### src/rtl/imem_loader_if.sv
// Loader-side bus: processor fetch port, byte-stream input, load control and status.
interface imem_loader_if #(
  parameter int unsigned ADDR_W = 6
);
  logic              load_start;
  logic [ADDR_W:0]   load_len;
  logic              rx_valid;
  logic [7:0]        rx_data;
  logic              rx_ready;
  logic [31:0]       pc;
  logic [31:0]       instr;
  logic              cpu_reset;
  logic              busy;
  logic              done;
  logic              err;

  modport master (
    output load_start, load_len, rx_valid, rx_data, pc,
    input  rx_ready, instr, cpu_reset, busy, done, err
  );

  modport slave (
    input  load_start, load_len, rx_valid, rx_data, pc,
    output rx_ready, instr, cpu_reset, busy, done, err
  );
endinterface

### src/rtl/imem_loader.sv
// Instruction memory loader: fills a word memory from a big-endian byte
// stream, holds the processor in reset while loading, then releases it.
module imem_loader #(
  parameter int unsigned DEPTH_WORDS = 64,
  parameter int unsigned ADDR_W      = 6,
  parameter int unsigned TIMEOUT     = 65535
) (
  input  logic         clk,
  input  logic         reset,
  imem_loader_if.slave bus
);

  typedef enum logic [1:0] {
    ST_IDLE = 2'd0,
    ST_LOAD = 2'd1,
    ST_RUN  = 2'd2,
    ST_ERR  = 2'd3
  } state_t;

  localparam int unsigned       IDLE_W     = $clog2(TIMEOUT + 1);
  localparam logic [IDLE_W-1:0] LP_TO_LAST = IDLE_W'(TIMEOUT - 1);
  localparam logic [ADDR_W:0]   LP_DEPTH   = (ADDR_W + 1)'(DEPTH_WORDS);

  state_t              r_state;
  state_t              w_state_nxt;
  logic [1:0]          r_byte_cnt;
  logic [ADDR_W-1:0]   r_waddr;
  logic [IDLE_W-1:0]   r_idle;
  logic [ADDR_W:0]     r_len;
  logic [23:0]         r_word;
  logic [31:0]         r_mem [DEPTH_WORDS];

  logic                w_accept;
  logic                w_len_ok;
  logic                w_start_ok;
  logic                w_word_done;
  logic                w_last_word;
  logic                w_timeout;
  logic [31:0]         w_full_word;
  logic                w_cpu_reset;
  logic                w_rx_ready;
  logic                w_busy;
  logic                w_done;
  logic                w_err;
  logic                w_pc_unused;

  assign w_accept    = bus.rx_valid && (r_state == ST_LOAD);
  assign w_len_ok    = (bus.load_len != '0) && (bus.load_len <= LP_DEPTH);
  assign w_start_ok  = bus.load_start && (r_state != ST_LOAD) && w_len_ok;
  assign w_word_done = w_accept && (r_byte_cnt == 2'd3);
  assign w_last_word = w_word_done && (({1'b0, r_waddr} + (ADDR_W + 1)'(1)) == r_len);
  // An accepted byte in the expiry cycle wins, since it would clear the counter.
  assign w_timeout   = (r_state == ST_LOAD) && !w_accept && (r_idle == LP_TO_LAST);
  assign w_full_word = {r_word, bus.rx_data};

  // State register
  always_ff @(posedge clk or negedge reset) begin
    if (!reset) begin
      r_state <= ST_IDLE;
    end else begin
      r_state <= w_state_nxt;
    end
  end

  // Next-state logic and state-decoded status outputs
  always_comb begin
    w_state_nxt = r_state;
    w_cpu_reset = 1'b1;
    w_rx_ready  = 1'b0;
    w_busy      = 1'b0;
    w_done      = 1'b0;
    w_err       = 1'b0;
    case (r_state)
      ST_LOAD: begin
        w_rx_ready = 1'b1;
        w_busy     = 1'b1;
        if (w_last_word) begin
          w_state_nxt = ST_RUN;
        end else if (w_timeout) begin
          w_state_nxt = ST_ERR;
        end
      end
      default: begin
        if (r_state == ST_RUN) begin
          w_cpu_reset = 1'b0;
          w_done      = 1'b1;
        end
        if (r_state == ST_ERR) begin
          w_err = 1'b1;
        end
        if (bus.load_start) begin
          w_state_nxt = w_len_ok ? ST_LOAD : ST_ERR;
        end
      end
    endcase
  end

  // Byte assembly, word address, idle counter and latched length
  always_ff @(posedge clk or negedge reset) begin
    if (!reset) begin
      r_byte_cnt <= '0;
      r_waddr    <= '0;
      r_idle     <= '0;
      r_len      <= '0;
      r_word     <= '0;
    end else if (w_start_ok) begin
      r_len      <= bus.load_len;
      r_byte_cnt <= '0;
      r_waddr    <= '0;
      r_idle     <= '0;
      r_word     <= '0;
    end else if (r_state == ST_LOAD) begin
      if (w_accept) begin
        r_idle     <= '0;
        r_byte_cnt <= r_byte_cnt + 2'd1;
        r_word     <= {r_word[15:0], bus.rx_data};
        if (w_word_done) begin
          r_waddr <= r_waddr + ADDR_W'(1);
        end
      end else begin
        r_idle <= r_idle + IDLE_W'(1);
      end
    end
  end

  // Memory write port; contents deliberately survive reset
  always_ff @(posedge clk) begin
    if (w_word_done) begin
      r_mem[r_waddr] <= w_full_word;
    end
  end

  assign bus.instr     = r_mem[bus.pc[ADDR_W+1:2]];
  assign bus.cpu_reset = w_cpu_reset;
  assign bus.rx_ready  = w_rx_ready;
  assign bus.busy      = w_busy;
  assign bus.done      = w_done;
  assign bus.err       = w_err;

  // Byte-offset and high pc bits do not take part in the fetch address.
  assign w_pc_unused = ^{bus.pc[31:ADDR_W+2], bus.pc[1:0]};

endmodule

### src/flat_wrapper.sv
// flat-port wrapper written by rule: the top's interface ports become plain ports
module imem_loader_flat 
#(
  parameter int unsigned DEPTH_WORDS = 64,
  parameter int unsigned ADDR_W      = 6,
  parameter int unsigned TIMEOUT     = 65535
)
  (clk, reset, bus_load_start, bus_load_len, bus_rx_valid, bus_rx_data, bus_pc, bus_rx_ready, bus_instr, bus_cpu_reset, bus_busy, bus_done, bus_err);
  imem_loader_if #(.ADDR_W(ADDR_W)) bus_i ();
  input  logic clk;
  input  logic reset;
  input wire logic [$bits(bus_i.load_start)-1:0] bus_load_start;
  input wire logic [$bits(bus_i.load_len)-1:0] bus_load_len;
  input wire logic [$bits(bus_i.rx_valid)-1:0] bus_rx_valid;
  input wire logic [$bits(bus_i.rx_data)-1:0] bus_rx_data;
  input wire logic [$bits(bus_i.pc)-1:0] bus_pc;
  output wire logic [$bits(bus_i.rx_ready)-1:0] bus_rx_ready;
  output wire logic [$bits(bus_i.instr)-1:0] bus_instr;
  output wire logic [$bits(bus_i.cpu_reset)-1:0] bus_cpu_reset;
  output wire logic [$bits(bus_i.busy)-1:0] bus_busy;
  output wire logic [$bits(bus_i.done)-1:0] bus_done;
  output wire logic [$bits(bus_i.err)-1:0] bus_err;
  assign bus_i.load_start = bus_load_start;
  assign bus_i.load_len = bus_load_len;
  assign bus_i.rx_valid = bus_rx_valid;
  assign bus_i.rx_data = bus_rx_data;
  assign bus_i.pc = bus_pc;
  assign bus_rx_ready = bus_i.rx_ready;
  assign bus_instr = bus_i.instr;
  assign bus_cpu_reset = bus_i.cpu_reset;
  assign bus_busy = bus_i.busy;
  assign bus_done = bus_i.done;
  assign bus_err = bus_i.err;
  imem_loader #(.DEPTH_WORDS(DEPTH_WORDS), .ADDR_W(ADDR_W), .TIMEOUT(TIMEOUT)) u_core (.clk(clk), .reset(reset), .bus(bus_i));
endmodule
### config.mk
export PLATFORM = ihp-sg13g2
export DESIGN_NAME = imem_loader_flat
export DESIGN_NICKNAME = d
export VERILOG_FILES = /design/src/rtl/imem_loader_if.sv /design/src/rtl/imem_loader.sv /design/src/flat_wrapper.sv
export SDC_FILE = /design/constraint.sdc
export NUM_CORES = 2
export LEC_CHECK = 0
export BUFFER_PORTS_ARGS = -buffer_cell sg13g2_buf_2
export CAP_MARGIN = 40
export CORE_MARGIN = 22
export CORE_UTILIZATION = 50
export DETAILED_ROUTE_END_ITERATION = 8
export GPL_ROUTABILITY_DRIVEN = 0
export MAX_ROUTING_LAYER = Metal4
export PLACE_DENSITY = 0.68
export REMOVE_ABC_BUFFERS = 1
export SLEW_MARGIN = 20
export SYNTH_ARGS = -nofsm -noshare
export SYNTH_HDL_FRONTEND = slang
export SYNTH_SLANG_ARGS = --single-unit
export TNS_END_PERCENT = 5
### constraint.sdc
create_clock -name clk -period 1.7 [get_ports clk]
set_input_delay 0.17 -clock clk [delete_from_list [all_inputs] [get_ports clk]]
set_output_delay 0.17 -clock clk [all_outputs]
set_load 0.005 [all_outputs]
==> results.py <==
metrics = {
    "critical_path": {
        "required_ns": 1.53,
        "max_stage_delay_ns": 0.49,
        "cp.arrival_ns": 1.99,
        "crit_path_end_kind": "primary output",
        "crit_slowest_cell": "o21ai_1",
        "worstSetupStartpointType": "input pin",
        "cp_max_fo": 8,
        "crit_type": "in2out",
        "cp_cell_sequence": "buf_4, buf_16, buf_16, buf_8, buf_4, mux4_1, mux4_1, o21ai_1, buf_8, a21oi_2, buf_2",
    },
    "layout": {
        "n_fill_cell": 15800,
        "final_nets": 9448,
        "fin_util_pct": 62.6,
        "syn2layout_area_growth_pct": 24.7,
        "drive_gt1_share_pct": 15.4,
    },
    "floorplan": {
        "die_area_um2": 413000,
        "die_w_um": 643,
        "coreArea_um2": 357000,
        "io_pins": 88,
        "initial_core_util_pct": 50.2,
        "rows": 158,
        "tapCellCount": 0,
        "die_y_um": 643,
    },
    "timing": {
        "max_slew.worst_pin.slew_ns": 0.638,
        "fmax_mhz": 463,
        "clock_skew_ns": 0.0212,
        "drv_slew": 0,
        "fin_ws_ns": -0.458,
        "post-route-period-util_pct": 127,
        "drv_fanout": 3,
        "max-slew-margin-rel_pct": 74.5,
        "setup_violations": 49,
        "hold_viol": 0,
        "min_period_ns": 2.16,
        "rsz0062_at_grt": "yes",
        "holdWs_ns": 0.165,
    },
    "yosys": {
        "ys_seq_area_share_pct": 57.5,
        "syn_area_um2": 179000,
        "synth_top_area_share_pct": 57.5,
        "ys_warn_count": 1,
        "synth.avg_cell_area_um2": 28.6,
        "yosys.area.top_type": "dfrbpq_1",
        "synth_most_common_cell": "mux2_1",
        "synthTopCellsByCount": "2130 x mux2_1, 2105 x dfrbpq_1, 573 x mux4_1",
        "synthTopCellsByArea": "dfrbpq_1 57%, mux2_1 22%, mux4_1 12%",
        "synthDistinctLibCells": 38,
        "synthFlopType": "dfrbpq_1",
        "ys_ff_latch": 2105,
        "syn_inst": 6276,
    },
    "route": {
        "wire_per_inst_um": 42.5,
        "routed_via_density": 6.23,
        "wl_metal2_um": 207000,
        "firstDrtPassIters": 5,
        "metal3_length_um": 185000,
        "drt-total-wl_um": 401000,
        "ant_nets": 0,
        "vias": 58800,
        "dr_wl_metal4_um": 8860,
        "drc_errors": 0,
        "drt_iter0_drc": 3101,
    },
    "clock_tree": {
        "numCtsBuffers": 345,
        "clockBufferDepth": 4,
        "path_clk_slew_ns": 0.02,
        "cts.sinks": 2105,
        "cts-root-buf": "buf_16",
        "insertion_delay_ns": 0.47,
        "cts_tree": "built",
        "h-tree-depth": 6,
    },
    "global_routing": {
        "antenna_found_initial": 4,
        "grt_util_all_layers_pct": 16.8,
        "grt_pass1_wl_um": 567000,
        "grt_overflow_total": 0,
        "grt_max_degree": 17,
        "grt_pass1_vias": 64100,
    },
    "pwr": {
        "pwr_density_cell_nw_per_um2": 596,
        "irDropWorstVdd_mv": 12.4,
        "power_mw": 133,
        "power.leakage_nw": 10300,
    },
    "min_path": {
        "hp-class": "in2reg",
    },
    "status": {
        "violations": "fanout limit, setup timing",
        "outcome": "complete, but fails checks",
    },
    "placement": {
        "io_buffers": 61,
        "dp_hpwl_um": 300000,
    },
    "job": {
        "drv_cap": 0,
    },
}
-- kinds of logic after synthesis --
group	synth area share (%)
compound gates	1.35
xor+xnor	0.113
buf+inv	5.40
flops	57.5
mux	33.7
other cells	0.00405
simple gates	1.93
-- through the flow --
step / setup WS, ns / instance area, um2 / cells / setup TNS [ns]
CTS: -0.612 / 222000 / 9374 / -10.94
global placement: -0.878 / 204000 / 8963 / -16.57
finish: -0.458 / 224000 / 9429 / -5.64
detailed placement: -1.32 / 204000 / 8968 / -22.72
floorplan: -1.10 / 185000 / 7552 / -816.99
global route: -0.678 / 224000 / 9422 / -12.77
-- cell type report --
cell class                      count  area (um2)  area share (%)
Inverter                           18         105          0.0470
Timing Repair Buffer             1498       21600            9.67
Multi-Input combinational cell   3381       67000            30.0
Clock inverter                      1        7.26         0.00324
Clock buffer                      370       16800            7.50
Sequential cell                  2105      103000            46.2
Tie cell                         2048       14900            6.64
Antenna cell                        8        43.5          0.0195
-- routing by layer --
metal | track usage (%) | share of wire (%) | vias up
Metal5 | - | 0 | -
Metal4 | 0.431 | 2.2 | 0
Metal3 | 20.7 | 46 | 904
Metal2 | 28.2 | 52 | 28300
Metal1 | - | - | 29600
-- state kept, by name (all words and copies together) (netlist names) --
signal,cells
u_core.r_waddr,6
u_core.r_mem,2048
u_core.r_byte_cnt,2
u_core.r_idle,16
u_core.r_state,2
u_core.r_word,24
u_core.r_len,7
-- cells in the final DEF (no fill, tap or decap), types with 80 or more instances in the layout --
master and instances:
mux2_1 2124, tiehi 2048, dfrbpq_1 2033, buf_1 585, mux4_1 573, buf_16 448
buf_8 353, buf_2 275, buf_4 190, nand2_1 134, o21ai_1 85, nor2_1 81
a21oi_1 80
-- worst paths after layout --
kind / to / start / cells after the start / slack (ns)
worst min register to register: u_core.r_mem[12][29]$_DFFE_PP_ / u_core.r_mem[12][29]$_DFFE_PP_ / 1 / 0.31
min in group asynchronous: u_core.r_byte_cnt[0]$_DFFE_PN0P_ / reset / 2 / 0.35
worst max register to register: u_core.r_mem[55][24]$_DFFE_PP_ / u_core.r_waddr[1]$_DFFE_PN0P_ / 7 / -0.03
max in group asynchronous: u_core.r_word[13]$_DFFE_PN0P_ / reset / 4 / 0.80
worst min-delay path: u_core.r_idle[8]$_DFFE_PN0P_ / bus_rx_valid / 5 / 0.17
worst max-delay path: bus_instr[31] / bus_pc[2] / 11 / -0.46
-- critical path: cells and delay by family --
kind            cells  cell delay, ns
compound gates      2            0.55
mux                 2            0.40
buf+inv             7            0.84
-- report_power, final --
part	total, mW	internal [mW]	switching [mW]
logic	12.6	5.86	6.72
clock network	47.4	31.7	15.8
registers	73.3	71.6	1.70
total	133	109	24.2
-- what timing repair did --
action | 4_1_cts | 5_1_grt
hold buffers | 17 | 0
setup buffers | 20 | 55
hold endpoints to repair | 37 | 0
resized for setup | 129 | 243
endpoints found under the setup margin | 115 | 741
pin swaps | 31 | 57
Note: power is estimated with default switching activity, not from simulation.
